===== config.mk =====
export PLATFORM = asap7
export DESIGN_NAME = multicycle_sequencer
export DESIGN_NICKNAME = d
export VERILOG_FILES = /design/src/rtl/multicycle_sequencer.sv
export SDC_FILE = /design/constraint.sdc
export NUM_CORES = 1
export LEC_CHECK = 0
export BUFFER_PORTS_ARGS = -buffer_cell BUFx3_ASAP7_75t_R
export CORE_MARGIN = 0.75
export CORE_UTILIZATION = 40
export CORNER = BC
export DETAILED_ROUTE_END_ITERATION = 12
export PLACE_DENSITY = 0.7
export SLEW_MARGIN = 20
export SYNTH_ARGS = -nofsm -noshare
export SYNTH_HDL_FRONTEND = slang
export SYNTH_SLANG_ARGS = --single-unit

===== constraint.sdc =====
# times in ps, capacitances in fF
create_clock -name clk -period 190 [get_ports clk]
set_input_delay 19 -clock clk [delete_from_list [all_inputs] [get_ports clk]]
set_output_delay 19 -clock clk [all_outputs]
set_load 10 [all_outputs]

===== src/rtl/multicycle_sequencer.sv =====
// Multi-cycle RV32I control sequencer. It steps through fetch, decode, execute, memory and writeback.
// It issues one-cycle phase strobes, counts retired instructions and traps on a memory timeout or an illegal opcode.
module multicycle_sequencer #(
  parameter int DATA_WIDTH     = 32,
  parameter int TIMEOUT_CYCLES = 16
) (
  input  logic                  clk,
  input  logic                  rst,
  input  logic                  imem_ack,
  input  logic                  dmem_ack,
  input  logic                  Load,
  input  logic                  Store,
  input  logic                  Branch,
  input  logic                  next_sel,
  input  logic                  branch_result,
  input  logic                  reg_write_req,
  input  logic                  illegal_instr,
  output logic                  imem_req,
  output logic                  ir_load,
  output logic                  dmem_req,
  output logic                  dmem_we,
  output logic                  rf_we,
  output logic                  pc_we,
  output logic                  pc_sel,
  output logic                  busy,
  output logic                  trap,
  output logic [DATA_WIDTH-1:0] instret,
  output logic [2:0]            state_o
);

  typedef enum logic [2:0] {
    S_IDLE      = 3'd0,
    S_FETCH     = 3'd1,
    S_DECODE    = 3'd2,
    S_EXECUTE   = 3'd3,
    S_MEM       = 3'd4,
    S_WRITEBACK = 3'd5,
    S_TRAP      = 3'd7
  } state_t;

  localparam int CW = (TIMEOUT_CYCLES > 2) ? $clog2(TIMEOUT_CYCLES) : 1;
  localparam logic [CW-1:0] WAIT_LAST = CW'(TIMEOUT_CYCLES - 1);

  state_t                  state_reg, state_next;
  logic [CW-1:0]           wait_reg, wait_next;
  logic [DATA_WIDTH-1:0]   instret_reg, instret_next;

  always_ff @(posedge clk) begin
    if (rst) begin
      state_reg   <= S_IDLE;
      wait_reg    <= '0;
      instret_reg <= '0;
    end else begin
      state_reg   <= state_next;
      wait_reg    <= wait_next;
      instret_reg <= instret_next;
    end
  end

  // The wait counter is zero everywhere except during an unacknowledged memory wait.
  // This makes it clear automatically on entry to FETCH and MEM.
  always_comb begin
    state_next   = state_reg;
    wait_next    = '0;
    instret_next = instret_reg;
    imem_req     = 1'b0;
    ir_load      = 1'b0;
    dmem_req     = 1'b0;
    dmem_we      = 1'b0;
    rf_we        = 1'b0;
    pc_we        = 1'b0;
    pc_sel       = 1'b0;
    busy         = 1'b0;
    trap         = 1'b0;
    case (state_reg)
      S_IDLE: state_next = S_FETCH;
      S_FETCH: begin
        busy     = 1'b1;
        imem_req = 1'b1;
        if (imem_ack) begin
          ir_load    = 1'b1;
          state_next = S_DECODE;
        end else if (wait_reg == WAIT_LAST) begin
          state_next = S_TRAP;
        end else begin
          wait_next = wait_reg + CW'(1);
        end
      end
      S_DECODE: begin
        busy       = 1'b1;
        state_next = illegal_instr ? S_TRAP : S_EXECUTE;
      end
      S_EXECUTE: begin
        busy       = 1'b1;
        state_next = (Load | Store) ? S_MEM : S_WRITEBACK;
      end
      S_MEM: begin
        busy     = 1'b1;
        dmem_req = 1'b1;
        dmem_we  = Store & ~Load;
        if (dmem_ack) begin
          state_next = S_WRITEBACK;
        end else if (wait_reg == WAIT_LAST) begin
          state_next = S_TRAP;
        end else begin
          wait_next = wait_reg + CW'(1);
        end
      end
      S_WRITEBACK: begin
        busy         = 1'b1;
        pc_we        = 1'b1;
        rf_we        = reg_write_req & ~Store & ~Branch;
        pc_sel       = next_sel | (Branch & branch_result);
        instret_next = instret_reg + DATA_WIDTH'(1);
        state_next   = S_FETCH;
      end
      S_TRAP: trap = 1'b1;
      default: state_next = S_TRAP;
    endcase
  end

  assign instret = instret_reg;
  assign state_o = state_reg;

endmodule

===== asap7_excerpts/config.mk =====
# Some lines of asap7/config.mk
# A value set with ?= is a default, which the design's own settings replace.
export DONT_USE_CELLS          = *x1p*_ASAP7* *xp*_ASAP7*
export DONT_USE_CELLS          += SDF* ICG*
export MIN_ROUTING_LAYER       ?= M2
export MIN_CLK_ROUTING_LAYER   ?= M4
export MAX_ROUTING_LAYER       ?= M7

===== asap7_excerpts/tech.lef =====
# Some lines of asap7/lef/asap7_tech_1x_201209.lef
LAYER M1
  TYPE ROUTING ;
  DIRECTION VERTICAL ;
  PITCH 0.036 ;
  WIDTH 0.018 ;
END M1
LAYER M2
  TYPE ROUTING ;
  DIRECTION HORIZONTAL ;
  WIDTH 0.018 ;
  PITCH 0.045 0.036 ;
END M2
LAYER M3
  TYPE ROUTING ;
  DIRECTION VERTICAL ;
  PITCH 0.036 ;
  WIDTH 0.018 ;
END M3
LAYER M4
  TYPE ROUTING ;
  DIRECTION HORIZONTAL ;
  PITCH 0.048 ;
  WIDTH 0.024 ;
END M4
LAYER M5
  TYPE ROUTING ;
  DIRECTION VERTICAL ;
  PITCH 0.048 ;
  WIDTH 0.024 ;
END M5
LAYER M6
  TYPE ROUTING ;
  DIRECTION HORIZONTAL ;
  PITCH 0.064 ;
  WIDTH 0.032 ;
END M6
LAYER M7
  TYPE ROUTING ;
  DIRECTION VERTICAL ;
  PITCH 0.064 ;
  WIDTH 0.032 ;
  TYPE ROUTING ;
  DIRECTION VERTICAL ;
END M7
# Some lines of asap7/lef/asap7sc7p5t_28_R_1x_220121a.lef
SITE asap7sc7p5t
  CLASS CORE ;
  SIZE 0.054 BY 0.270 ;
END asap7sc7p5t

===== asap7_excerpts/setRC.tcl =====
# Some lines of asap7/setRC.tcl
# Resistance in kohm and capacitance in fF, per um of wire. Final timing uses extracted values instead.
set_layer_rc -layer M2 -resistance 4.62311E-02 -capacitance 1.84542E-01
set_layer_rc -layer M3 -resistance 3.63251E-02 -capacitance 1.53955E-01
set_layer_rc -layer M4 -resistance 2.03083E-02 -capacitance 1.89434E-01
set_layer_rc -layer M5 -resistance 1.93005E-02 -capacitance 1.71593E-01
set_layer_rc -layer M6 -resistance 1.18619E-02 -capacitance 1.76146E-01
set_layer_rc -layer M7 -resistance 1.25311E-02 -capacitance 1.47030E-01
set_wire_rc -signal -resistance 3.23151E-02 -capacitance 1.73323E-01
set_wire_rc -clock -resistance 5.13971E-02 -capacitance 1.44549E-01

===== asap7_excerpts/cells.lib =====
/* Excerpt of the cell library that the flow read, with its values unchanged. Cells: for some kinds
   of gate, the type with the most instances after synthesis of the first run. It also covers part
   of the worst setup path after synthesis of the first run. Some of that path's arcs have their
   delay table, with only the index points near the path's slews and loads. Where several tables fit
   an arc's edges, the slowest sets its delay; tables that set no delay on this path are left out.
   The other tables are samples, cut to their first index points. All files have the units and
   conditions of the first. Other cells, attributes and tables are omitted. */
/* asap7/lib/NLDM/asap7sc7p5t_AO_RVT_FF_nldm_211120.lib.gz */
library (asap7sc7p5t_AO_RVT_FF_nldm_211120) {
  delay_model : table_lookup;
  capacitive_load_unit (1,ff);
  leakage_power_unit : "1pW";
  time_unit : "1ps";
  voltage_unit : "1V";
  input_threshold_pct_fall : 50;
  input_threshold_pct_rise : 50;
  nom_temperature : 0;
  nom_voltage : 0.77;
  output_threshold_pct_fall : 50;
  output_threshold_pct_rise : 50;
  slew_lower_threshold_pct_fall : 10;
  slew_lower_threshold_pct_rise : 10;
  slew_upper_threshold_pct_fall : 90;
  slew_upper_threshold_pct_rise : 90;
  operating_conditions (PVT_0P77V_0C) {
    process : 1;
    temperature : 0;
    voltage : 0.77;
  }
  lu_table_template (delay_template_7x7_x1) {
    variable_1 : input_net_transition;
    variable_2 : total_output_net_capacitance;
  }
  cell (AO22x1_ASAP7_75t_R) {
    area : 0.13122;
    pin (Y) {
      direction : output;
      function : "(A1 * A2) + (B1 * B2)";
      max_capacitance : 46.08;
      timing () {
        related_pin : "A2";
        timing_sense : positive_unate;
        timing_type : combinational;
        when : "(A1 * !B1 * B2)";
        cell_rise (delay_template_7x7_x1) {
          index_1 ("40, 80");
          index_2 ("0.72, 1.44, 2.88");
          values ( \
            "24.3735, 26.9455, 31.3726", \
            "29.8458, 32.4776, 36.9312" \
          );
        }
      }
    }
    pin (A1) {
      direction : input;
      capacitance : 0.415121;
    }
    pin (A2) {
      direction : input;
      capacitance : 0.451093;
    }
    pin (B1) {
      direction : input;
      capacitance : 0.439486;
    }
    pin (B2) {
      direction : input;
      capacitance : 0.466129;
    }
  }
}
/* asap7/lib/NLDM/asap7sc7p5t_INVBUF_RVT_FF_nldm_220122.lib.gz */
library (asap7sc7p5t_INVBUF_RVT_FF_nldm_211120) {
  lu_table_template (delay_template_7x7_x1) {
    variable_1 : input_net_transition;
    variable_2 : total_output_net_capacitance;
  }
  cell (BUFx4f_ASAP7_75t_R) {
    area : 0.11664;
    pin (Y) {
      direction : output;
      function : "A";
      max_capacitance : 184.32;
      timing () {
        related_pin : "A";
        timing_sense : positive_unate;
        timing_type : combinational;
        cell_fall (delay_template_7x7_x1) {
          index_1 ("5, 10, 20, 40");
          index_2 ("2.88, 5.76, 11.52, 23.04");
          values ( \
            "12.8191, 15.0062, 18.7808, 25.7411", \
            "14.5053, 16.6978, 20.4654, 27.4395", \
            "17.5658, 19.7144, 23.497, 30.4303", \
            "22.1217, 24.4244, 28.3201, 35.3996" \
          );
        }
      }
    }
    pin (A) {
      direction : input;
      capacitance : 1.08995;
    }
  }
  cell (INVx1_ASAP7_75t_R) {
    area : 0.04374;
    leakage_power () {
      value : 32.6162;
    }
    pin (Y) {
      direction : output;
      function : "!A";
      max_capacitance : 46.08;
      timing () {
        related_pin : "A";
        timing_sense : negative_unate;
        timing_type : combinational;
        cell_rise (delay_template_7x7_x1) {
          index_1 ("5, 10, 20");
          index_2 ("5.76, 11.52, 23.04");
          values ( \
            "18.4988, 33.611, 63.8098", \
            "20.1878, 35.2695, 65.3812", \
            "23.6779, 38.7117, 68.7532" \
          );
        }
      }
    }
    pin (A) {
      direction : input;
      capacitance : 0.683716;
    }
  }
}
/* asap7/lib/NLDM/asap7sc7p5t_SIMPLE_RVT_FF_nldm_211120.lib.gz */
library (asap7sc7p5t_SIMPLE_RVT_FF_nldm_250407) {
  lu_table_template (delay_template_7x7) {
    variable_1 : input_net_transition;
    variable_2 : total_output_net_capacitance;
  }
  cell (AND2x2_ASAP7_75t_R) {
    area : 0.08748;
    cell_leakage_power : 91.3895;
    leakage_power () {
      value : 91.3895;
    }
    pin (Y) {
      direction : output;
      function : "(A * B)";
      max_capacitance : 92.16;
    }
    pin (A) {
      direction : input;
      capacitance : 0.565527;
    }
    pin (B) {
      direction : input;
      capacitance : 0.577011;
    }
  }
  cell (AND3x1_ASAP7_75t_R) {
    area : 0.08748;
    pin (Y) {
      direction : output;
      function : "(A * B * C)";
      max_capacitance : 46.08;
      timing () {
        related_pin : "C";
        timing_sense : positive_unate;
        timing_type : combinational;
        cell_rise (delay_template_7x7) {
          index_1 ("80, 160, 320");
          index_2 ("11.52, 23.04");
          values ( \
            "54.353, 84.6764", \
            "58.604, 88.9535", \
            "64.5387, 95.1238" \
          );
        }
      }
    }
    pin (A) {
      direction : input;
      capacitance : 0.653322;
    }
    pin (B) {
      direction : input;
      capacitance : 0.612447;
    }
    pin (C) {
      direction : input;
      capacitance : 0.645417;
    }
  }
  cell (OR4x1_ASAP7_75t_R) {
    area : 0.10206;
    cell_leakage_power : 68.2901;
    leakage_power () {
      value : 68.2901;
    }
    pin (Y) {
      direction : output;
      function : "(A) + (B) + (C) + (D)";
      max_capacitance : 46.08;
    }
    pin (A) {
      direction : input;
      capacitance : 0.65693;
    }
    pin (B) {
      direction : input;
      capacitance : 0.613645;
    }
    pin (C) {
      direction : input;
      capacitance : 0.612334;
    }
    pin (D) {
      direction : input;
      capacitance : 0.630443;
    }
  }
}
/* asap7/lib/NLDM/asap7sc7p5t_SEQ_RVT_FF_nldm_220123.lib */
library (asap7sc7p5t_SEQ_RVT_FF_nldm_220123) {
  lu_table_template (delay_template_7x7) {
    variable_1 : input_net_transition;
    variable_2 : total_output_net_capacitance;
  }
  power_lut_template (passive_power_template_7x1) {
    variable_1 : input_transition_time;
  }
  cell (DFFHQNx1_ASAP7_75t_R) {
    area : 0.2916;
    leakage_power () {
      value : 150.698;
    }
    pin (QN) {
      direction : output;
      function : "IQN";
      max_capacitance : 46.08;
      timing () {
        related_pin : "CLK";
        timing_sense : non_unate;
        timing_type : rising_edge;
        cell_fall (delay_template_7x7) {
          index_1 ("5, 10, 20");
          index_2 ("1.44, 2.88");
          values ( \
            "35.789, 41.5655", \
            "37.3171, 43.095", \
            "40.0331, 45.8049" \
          );
        }
      }
    }
    pin (CLK) {
      direction : input;
      capacitance : 0.52201;
      internal_power () {
        when : "(!D * !QN)";
        fall_power (passive_power_template_7x1) {
          index_1 ("5, 10, 20");
          values ( \
            "0.729938, 0.724046, 0.718802" \
          );
        }
      }
    }
    pin (D) {
      direction : input;
      capacitance : 0.62135;
    }
    ff (IQN,IQNN) {
      clocked_on : "CLK";
      next_state : "!D";
    }
  }
}

# == Word level (Yosys, flattened, before mapping) ==
# Index checks and enable logic that the tools add are counted.
# Widths: inputs -> output; s select.
# classes
addsub,2
eq_ne,7
n_mux,20
n_bitwise,9
reduce_logical,3
# op_table
operator,n
$add 32x1->32 const B,1
$pmux 3 s6,1
$mux 3,4
$mux 4,3
$mux 1,11
$eq 3x3->1 const B,3
$pmux 4 s2,1
$eq 3x2->1 const B,2
$reduce_or 5->1,1
$add 4x1->4 const B,1
$and 1x1->1,4
$eq 4x4->1 const B,1
$eq 3x1->1 const B,1
$logic_not 3->1,1
$not 1->1,3
$or 1x1->1,2
$reduce_or 2->1,1
# word_totals
register_bits,39
inputBits,11
out_inout_bits,44
word_cells,44

# == Depth between registers and ports, before layout ==
# Gate-level depths: netlist of the first run.
# logic_depth
word_depth,4
mapped_depth,8

# == Worst setup path after synthesis of the first run ==
# No wires, ideal clock.
# synth_path
path_type,register -> register
start,register state_reg[2] (netlist: state_o[2])
end,register wait_reg[3]
setup_ps,15.3
t_arrival_ps,217.2
setup_slack_ps,-42.5
path_stages_with_launch,7
path_buffers,1
path_cell_list,DFFHQNx1 > BUFx4f > INVx1 > AND3x1 > AO22x1 > AND2x2 > AND3x1
# synth_via
elab_chain_len,2
word_cells_on_any_way,3
classes_between,eq/ne (2); mux (1)
# synth_lines
element,line,text
"start, declared",44,"state_t state_reg, state_next;"
"start signal, assigned",54,state_reg <= state_next;
$eq 3x3->1 / $eq 3x1->1 (equally long branches),75,case (state_reg)
$pmux 4 s2 (*),75,
"end signal, assigned",55,wait_reg <= wait_next;
"end, declared",45,"logic [CW-1:0] wait_reg, wait_next;"
# Mark *: on every way between the ends. The rest lies on a longest branch, timed or not.
# A chain may end at the register's enable or synchronous reset.

# == Worst setup path after layout of the first run ==
# layout_path
start,register state_reg[1] (netlist: state_o[1])
end,output pc_we
# layout_via
elab_chain_len,2
# layout_lines
element,line,text
$eq 3x3->1,75,
$mux 1,75,
"end, declared",23,"output logic pc_we,"
# Every way passes these cells.

# == Use of the excerpt's cells after synthesis of the first run ==
# synth_cell_usage
lib_cell,n,total_area_um2
INVx1,44,1.925
DFFHQNx1,39,11.372
OR4x1,22,2.245
AND2x2,19,1.662
AND3x1,17,1.487
BUFx4f,3,0.350
AO22x1,2,0.262
types not in the excerpt (25),110,12.437
total,256,31.741

# == Cell delays on the worst setup path before layout of the first run ==
# No wires, ideal clock.
# synth_path_start
path_type,register -> register
launch_clk_at_ps,0.0
# synth_arcs
lib_cell,pins,edges,in_slew_ps,load_fF,arc_delay_ps,t_out_ps
DFFHQNx1,CLK to QN,rise to fall,0.0,1.70,35.3,35.3
BUFx4f,A to Y,fall to fall,18.7,6.20,19.6,54.9
INVx1,A to Y,fall to rise,11.3,13.43,40.7,95.6
AND3x1,C to Y,rise to rise,81.0,11.58,54.6,150.2
AO22x1,A2 to Y,rise to rise,71.9,1.83,32.6,182.8
AND2x2,B to Y,rise to rise,16.7,1.22,17.4,200.2
AND3x1,B to Y,rise to rise,8.0,0.62,17.0,217.2
# synth_capture
t_arrival_ps,217.2
t_required_ps,174.7
setup_slack_ps,-42.5

==> run_results.csv, run 1 <==
group,metric,value,unit
timing,clock_skew,3.10,ps
logic_synthesis,synth_common_cells,"INVx1, DFFHQNx1, OR4x1",
power_and_ir_drop,clkPwrFrac,0.300,
power_and_ir_drop,p_leak,37.7,nW
global_routing,grt_overflow,0,
timing,max_freq,4840,MHz
layout,final_cells,436,
placed_design,port_buffers,54,
layout,antenna_cells,0,
power_and_ir_drop,pwr-share-comb,0.186,
timing,setup_ws,-16.5,ps
die,placementRows,32,
run_status,status,"finished, violations left",
die,die_w,10.4,um
routing,dr.pass1.iters,4,
routing,m2_length,253,um
power_and_ir_drop,ir_drop,3240,uV
setup_path,slowest_delay,55,ps
timing,relSlewSlack,0.859,
setup_path,critPathSlowestCell,"DFFHQNx2",
routing,wl_per_cell,1.56,um
power_and_ir_drop,intPower,0.000451,W
timing,fin_crit,207,ps
global_routing,gr-usage-all-layers,0.0754,
power_and_ir_drop,powerDensity,13400,mW/mm2
logic_synthesis,yosysTopAreaCellShare,0.358,
timing,hold-worst-slack,4.61,ps
setup_path,path_buf_inv,6,
global_routing,grt_max_degree,21,
routing,highest_layer,"M5",
routing,avgViaCountPerCell,6.01,
power_and_ir_drop,swShare,0.267,
timing,hold_viol_final,0,
setup_path,start_kind,"register",
clock_network,cts_tree,"built",
logic_synthesis,synth_seq_cells,39,
routing,drt_iter0_drc,34,
power_and_ir_drop,switching_power,0.000164,W
setup_path,worstPathCellList,"INVx8 -> BUFx12f -> OR3x1 -> BUFx3 -> INVx2 -> BUFx3 -> BUFx6f",
timing,min_period_over_period,1.09,
logic_synthesis,syn_inst,256,
layout,fill_cells,404,
placed_design,place_inst,407,
layout,final_layout_size_suffix_gt1_frac,0.508,
clock_network,clkTransAtPathRegs,26,ps
setup_path,crit_family,"buffers and inverters",
setup_path,critPathKind,"register to output pin",
die,dieArea,108,um2
routing,dr_wl_m4,68,um
setup_path,worstPathMaxFanout,2,
routing,vias,2619,
setup_path,critPathRequiredTime,171,ps
logic_synthesis,synth_top_area_cell,"DFFHQNx1",
logic_synthesis,synth_area_per_cell,0.124,um2
layout,largest_register_ffs,32,
clock_network,cts_made_buffers,5,
layout,fin_nets,382,
placed_design,dp_hpwl,506,um
setup_path,cp_common_cell,"BUFx3",
layout,syn2layout_area_growth,45.0,%
global_routing,grt_pass1_vias,2523,
logic_synthesis,syn-num-nets,267,
logic_synthesis,synthArstFlopShare,0,
clock_network,cts_max_level,2,
logic_synthesis,synth.most_common_cell,"INVx1",
clock_network,clockRootBuffer,"BUFx2",
routing,totalWireLength,679,um
routing,wl_m3,340,um
clock_network,insertion_delay,38,ps
timing,final.setup.tns,-114,ps
die,die_height,10.4,um
logic_synthesis,synth_cell_types,32,
min_path,hp-class,"primary input to register",
logic_synthesis,yosys_most_used_dff,"DFFHQNx1",
setup_path,crit_arrival,188,ps
logic_synthesis,synth_area,31.7,um2
logic_synthesis,ys_warn_count,1,
routing,drc,0,
global_routing,grt_pass1_wl,1080,um
timing,tightest_slew,45.3,ps
run_status,violations,"setup timing",
routing,ant_nets,0,
logic_synthesis,synth_top_cells_by_area,"DFFHQNx1, XNOR2x2, OR4x1",
setup_path,end_kind,"output pin",
die,io_pins,55,
clock_network,cts.path.max_buffers,2,
logic_synthesis,yosysSeqAreaShare,0.358,
die,core,76.5,um2
placed_design,routabilityCongestion,0.591,
timing,setup_viol,14,
die,initial_core_util,0.415,
clock_network,cts_num_sinks,39,
power_and_ir_drop,seqPwrFrac,0.513,
run,drv_cap,0,
timing,rsz0062_at_grt,"true",
timing,slew_violations,0,
## cell type report
type / instances / area, um2 / share of cell area
Multi-Input combinational cell: 160 / 17.8 / 0.387
Tap cell: 64 / 1.87 / 0.0405
Clock buffer: 8 / 0.744 / 0.0162
Sequential cell: 39 / 11.4 / 0.248
Timing Repair Buffer: 120 / 12.1 / 0.262
Inverter: 45 / 2.13 / 0.0462
## metal layers
metal | track usage | vias up
M5 | 0.0197 | 0
M1 | - | 1090
M3 | 0.151 | 136
M6 | 0 | 0
M4 | 0.0359 | 32
M7 | 0 | -
M2 | 0.160 | 1361
## repair_timing
item / 4_1_cts / 5_1_grt
setup buffers: 9 / 12
hold endpoints to repair: 8 / 0
pin swaps: 28 / 15
gates resized for setup: 28 / 18
hold buffers: 1 / 0
setup endpoints to repair: 21 / 29
## power groups by stage
stage | Combinational [W] | Clock [W] | Sequential (W)
finish | 0.000115 | 0.000185 | 0.000316
global route | 0.000118 | 0.000195 | 0.000316
CTS | 0.000104 | 0.000188 | 0.000316
detailed placement | 0.0000868 | 0 | 0.000328
global placement | 0.0000864 | 0 | 0.000328
floorplan | 0.0000680 | 0 | 0.000327
## kinds of logic (layout without fill, tap and decap cells)
family / after synthesis / after routing / synth area share
xor+xnor: 21 / 21 / 0.108
flops: 39 / 39 / 0.358
simple gates: 112 / 112 / 0.339
compound gates: 27 / 27 / 0.0955
buf+inv: 57 / 173 / 0.0983
## worst reg2reg max path, stage delays in order, from the launching register on
cell and delay [ps]:
DFFHQNx2 55, INVx8 7, BUFx12f 12, BUFx3 13
BUFx12f 13, OR5x1 34, OR5x1 38, XNOR2x1 10
AND2x2 15
## placed cells by master, fill, tap and decap left out, types with 8 or more instances in the layout
cell type	n
AND2x2	17
XNOR2x2	15
BUFx6f	15
DFFHQNx1	37
BUFx2	8
OR3x1	20
OR4x1	21
AND3x1	15
OR5x1	11
BUFx3	100
INVx1	41
## metrics by stage
step	setup slack (ps)	cell area (um2)	total power (W)	utilization
finish	-16.5	46.0	0.000615	0.602
global route	-22.5	46.0	0.000629	0.602
CTS	-18.4	44.2	0.000607	0.578
detailed placement	-10.0	41.6	0.000415	0.543
global placement	-7.12	41.6	0.000414	0.543
floorplan	-10.9	32.2	0.000395	-
## worst paths after layout
path | from | to | slack (ps) | depth (start not counted)
setup / recovery | state_o[1] | pc_we | -17 | 7
hold / removal | rst | state_o[0] | 5 | 3
setup reg to reg | state_o[1] | instret[30] | -14 | 8
hold reg to reg | wait_reg[3] | wait_reg[3] | 49 | 2
(Power assumes the default switching activity.)
==> run 2, diff against run 1 <==
BUFFER_PORTS_ARGS = -buffer_cell BUFx2_ASAP7_75t_R   (was -buffer_cell BUFx3_ASAP7_75t_R)
==> run 2 against run 1 <==
- the flow still finishes with violations (setup timing)
- largest power group is now the clock network
- first-iteration DRC count rose by 8.8%
- clock power rose by 76%
- hold slack got worse by 1.7 ps
- register-to-register slack barely moved
==> run_results.csv, run 2 (synthesis results as in run 1) <==
group,metric,value,unit
run_status,status,"finished, violations left",
run_status,violations,"setup timing",
layout,final_layout_size_suffix_gt1_frac,0.495,
routing,m2_length,258,um
layout,multi_input_area,17.5,um2
timing,rsz0062_at_grt,"true",
clock_network,cts_max_level,2,
layout,antenna_cells,0,
die,die_w,10.4,um
layout,largest_register_ffs,32,
layout,layout_common_cells,"BUFx3, BUFx2, INVx1, DFFHQNx1, OR4x1",
layout,fill_cells,415,
clock_network,cts.path.max_buffers,2,
setup_path,worstPathMaxFanout,7,
routing,highest_layer,"M5",
timing,relSlewSlack,0.810,
setup_path,critPathKind,"register to output pin",
layout,syn2layout_area_growth,40.1,%
layout,fin_nets,374,
placed_design,routabilityCongestion,0.565,
global_routing,grt_pass1_wl,1060,um
layout,register_area,11.4,um2
routing,ant_nets,0,
routing,totalWireLength,664,um
die,dieArea,108,um2
die,io_pins,55,
routing,vias,2610,
global_routing,grt_max_degree,21,
global_routing,grt_overflow,0,
die,die_height,10.4,um
run,drv_cap,0,
timing,max_freq,4740,MHz
setup_path,start_kind,"register",
timing,slew_violations,0,
clock_network,holdBufCountCts,0,
routing,drt_iter0_drc,37,
timing,final.setup.tns,-200,ps
global_routing,grt_pass1_vias,2492,
setup_path,r2r_start,"state_o[1]",
timing,setup_ws,-21.1,ps
clock_network,clockRootBuffer,"BUFx2",
clock_network,cts_num_sinks,39,
min_path,hp-class,"primary input to register",
clock_network,cts_made_buffers,5,
min_path,hold_path.startpoint,"rst",
routing,dr.pass1.iters,3,
power_and_ir_drop,powerDensity,16700,mW/mm2
timing,clock_skew,3.94,ps
power_and_ir_drop,ir_drop,6370,uV
routing,avgViaCountPerCell,6.10,
routing,drc,0,
routing,wl_per_cell,1.55,um
placed_design,port_buffers,54,
clock_network,insertion_delay,41,ps
die,initial_core_util,0.415,
timing,fin_crit,211,ps
timing,min_period_over_period,1.11,
global_routing,gr-usage-all-layers,0.0740,
placed_design,place_ws,-17.6,ps
clock_network,cts_tree,"built",
setup_path,crit_arrival,192,ps
setup_path,end_kind,"output pin",
layout,layout_commonest_cell,"BUFx3",
die,core,76.5,um2
setup_path,cp-startpoint,"state_o[1]",
layout,final_cells,428,
timing,hold_viol_final,0,
die,placementRows,32,
timing,tightest_slew,60.8,ps
placed_design,place_inst,404,
routing,wl_m3,329,um
timing,setup_viol,27,
clock_network,clkTransAtPathRegs,30,ps
placed_design,dp_hpwl,505,um
power_and_ir_drop,p_leak,34.4,nW
setup_path,critPathRequiredTime,171,ps
routing,dr_wl_m4,56,um
[run 2: cell count changes in the layout (fill, tap and decap cells not counted), sizes merged]
cell and delta:
BUF -8
[run 2: metal layers]
layer / track usage / up-vias
M1: - / 1073
M2: 0.156 / 1374
M3: 0.151 / 135
M4: 0.0307 / 28
M5: 0.0220 / 0
M6: 0 / 0
M7: 0 / -
[run 2: per-stage QoR]
| stage | utilization | area, um2 | power (W) | hold WS, ps |
|---|---|---|---|---|
| 2_1_floorplan | - | 32.2 | 0.000395 | 36.6 |
| 5_1_grt | 0.581 | 44.5 | 0.000756 | 1.37 |
| 3_3_place_gp | 0.530 | 40.5 | 0.000410 | 45.5 |
| 4_1_cts | 0.565 | 43.2 | 0.000733 | 2.27 |
| 3_5_place_dp | 0.530 | 40.5 | 0.000411 | 46.0 |
| 6_report | 0.581 | 44.5 | 0.000743 | 2.92 |
[run 2: final timing paths]
check,endpoint,slack (ps),depth (start not counted)
hold / removal,state_o[0],3,3
setup reg to reg,instret[6],-15,9
hold reg to reg,wait_reg[3],48,2
setup / recovery,ir_load,-21,5
[run 2: final cells by class]
cell class                      instances  share of cell area
Tap cell                               64              0.0420
Timing Repair Buffer                  112               0.227
Inverter                               45              0.0475
Multi-Input combinational cell        160               0.394
Clock buffer                            8              0.0331
Sequential cell                        39               0.256
[run 2: power by group]
part / switching (W) / leakage (nW) / internal [W]
combinational: 0.0000578 / 26.6 / 0.0000437
clock: 0.000114 / 1.36 / 0.000211
sequential: 0.00000379 / 6.51 / 0.000312
total: 0.000176 / 34.4 / 0.000567
[run 2: critical path: stages (launching register included)]
cell,delay (ps)
DFFHQNx2,56
BUFx3,18
BUFx6f,13
AND3x2,27
AND2x2,19
BUFx6f,16
[run 2: repair_timing]
action,in CTS,in global routing
setup endpoints to repair,30,33
gates resized for setup,19,21
endpoints found under the hold margin,0,0
setup buffers,9,7
pin swaps,15,16
==> run 3, diff against run 2 <==
CTS_BUF_LIST = BUFx8_ASAP7_75t_R BUFx16f_ASAP7_75t_R   (was not set)
SKIP_CTS_REPAIR_TIMING = 1   (was not set)
==> run 3 against run 2 <==
- the run still ends with setup timing unresolved
- flip-flop and latch count stayed put
- setup slack better by 3.1 ps
- critical path depth is 1 higher
- register-to-register slack hardly changed
- global-route usage is 0.12 points lower
- non-clock buffer count is 11 lower
- power is 1.5% higher
- cell area is 1.3% lower
- final cell count is 2.6% lower
- critical path type unchanged
- critical endpoint is now rf_we
==> run_results.csv, run 3 (synthesis results as in run 1) <==
group,metric,value,unit
run_status,status,"finished, violations left",
run_status,violations,"setup timing",
global_routing,grt_pass1_wl,1050,um
clock_network,clockRootBuffer,"BUFx8",
setup_path,start_kind,"register",
min_path,hp-class,"primary input to register",
power_and_ir_drop,ir_drop,4920,uV
power_and_ir_drop,intPower,0.000574,W
routing,wl_per_cell,1.55,um
global_routing,gr-usage-all-layers,0.0728,
layout,fin_nets,363,
die,core,76.5,um2
timing,setup_ws,-18.1,ps
routing,drc,0,
run,drv_cap,0,
die,die_w,10.4,um
setup_path,worstPathCellList,"INVx8 -> BUFx12f -> OR3x2 -> OR4x1 -> INVx1 -> BUFx6f",
layout,largest_register_ffs,32,
min_path,hold_path.startpoint,"rst",
global_routing,grt_max_degree,21,
clock_network,clkTransAtPathRegs,13,ps
routing,ant_nets,0,
setup_path,cp-startpoint,"state_o[1]",
setup_path,critPathSlowestCell,"DFFHQNx2",
routing,vias,2529,
layout,syn2layout_area_growth,38.3,%
timing,min_period_over_period,1.10,
die,die_height,10.4,um
setup_path,critPathRequiredTime,171,ps
placed_design,place_ws,-17.6,ps
placed_design,routabilityCongestion,0.565,
timing,rsz0062_at_grt,"true",
timing,relSlewSlack,0.808,
layout,antenna_cells,0,
power_and_ir_drop,clkPwrFrac,0.443,
routing,dr.pass1.iters,2,
timing,slew_violations,0,
clock_network,insertion_delay,36,ps
timing,tightest_slew,61.4,ps
die,dieArea,108,um2
routing,avgViaCountPerCell,6.06,
layout,fill_cells,413,
timing,setup_viol,22,
setup_path,end_kind,"output pin",
clock_network,cts_num_sinks,39,
die,initial_core_util,0.415,
layout,final_layout_size_suffix_gt1_frac,0.482,
die,io_pins,55,
setup_path,r2r_start,"instret[2]",
timing,max_freq,4810,MHz
global_routing,grt_overflow,0,
layout,layout_common_cells,"BUFx2, BUFx3, INVx1, DFFHQNx1, OR4x1",
clock_network,cts_tree,"built",
placed_design,port_buffers,54,
routing,totalWireLength,646,um
power_and_ir_drop,switching_power,0.000180,W
power_and_ir_drop,seqPwrFrac,0.422,
power_and_ir_drop,pwr-share-comb,0.135,
power_and_ir_drop,powerDensity,17200,mW/mm2
layout,final_cells,417,
die,placementRows,32,
layout,layout_commonest_cell,"BUFx2",
clock_network,cts.path.max_buffers,2,
power_and_ir_drop,swShare,0.239,
timing,clock_skew,1.82,ps
setup_path,critPathKind,"register to output pin",
timing,hold_viol_final,0,
routing,drt_iter0_drc,35,
placed_design,dp_hpwl,505,um
clock_network,cts_max_level,2,
placed_design,place_inst,404,
setup_path,worstPathMaxFanout,6,
power_and_ir_drop,p_leak,33.2,nW
setup_path,slowest_delay,52,ps
clock_network,cts_made_buffers,5,
setup_path,crit_arrival,189,ps
timing,fin_crit,208,ps
global_routing,grt_pass1_vias,2464,
## run 3: changes by cell type in the layout (fill, tap and decap cells not counted), sizes merged
cell  change
BUF      -12
INV       +1
## run 3: final cells by class
type	instances	area (um2)	area share
multi-input combinational	160	17.7	0.404
sequential	39	11.4	0.260
timing repair buffer	101	9.19	0.209
inverter	45	2.13	0.0485
tap	64	1.87	0.0425
clock buffer	7	1.52	0.0345
clock inverter	1	0.0583	0.00133
## run 3: final timing paths
path | slack [ps] | cells past startpoint | endpoint
worst max-delay path | -18 | 6 | rf_we
worst min-delay path | 9 | 3 | state_o[0]
worst max register to register | -14 | 6 | instret[20]
worst min register to register | 47 | 2 | wait_reg[3]
## run 3: metal layers
| layer | vias up | GRT usage | wire length [um] |
|---|---|---|---|
| M4 | 28 | 0.0277 | 54 |
| M5 | 0 | 0.0220 | 19 |
| M1 | 1053 | - | - |
| M7 | - | 0 | 0 |
| M3 | 124 | 0.149 | 320 |
| M2 | 1324 | 0.154 | 251 |
| M6 | 0 | 0 | 0 |
## run 3: power groups by stage
| stage | registers, W | clock network [W] | logic [W] |
|---|---|---|---|
| final | 0.000319 | 0.000334 | 0.000102 |
| after global routing | 0.000318 | 0.000345 | 0.000105 |
| after CTS | 0.000318 | 0.000337 | 0.0000827 |
| after detailed placement | 0.000328 | 0 | 0.0000825 |
| after global placement | 0.000328 | 0 | 0.0000822 |
| after floorplan | 0.000327 | 0 | 0.0000680 |
## run 3: through the flow
| step | area, um2 | total power [W] | setup TNS, ps | utilization | hold slack [ps] |
|---|---|---|---|---|---|
| after floorplan | 32.2 | 0.000395 | -86.8 | - | 36.6 |
| after global placement | 40.5 | 0.000410 | -138 | 0.530 | 45.5 |
| after detailed placement | 40.5 | 0.000411 | -163 | 0.530 | 46.0 |
| after CTS | 42.1 | 0.000738 | -226 | 0.550 | 9.11 |
| after global routing | 43.9 | 0.000768 | -301 | 0.574 | 9.48 |
| final | 43.9 | 0.000754 | -156 | 0.574 | 9.20 |
## run 3: worst max-delay path: cells and delay by family (launching register included)
family        cells  cell delay [ps]
simple gates      2               53
buf+inv           4               45
flops             1               52
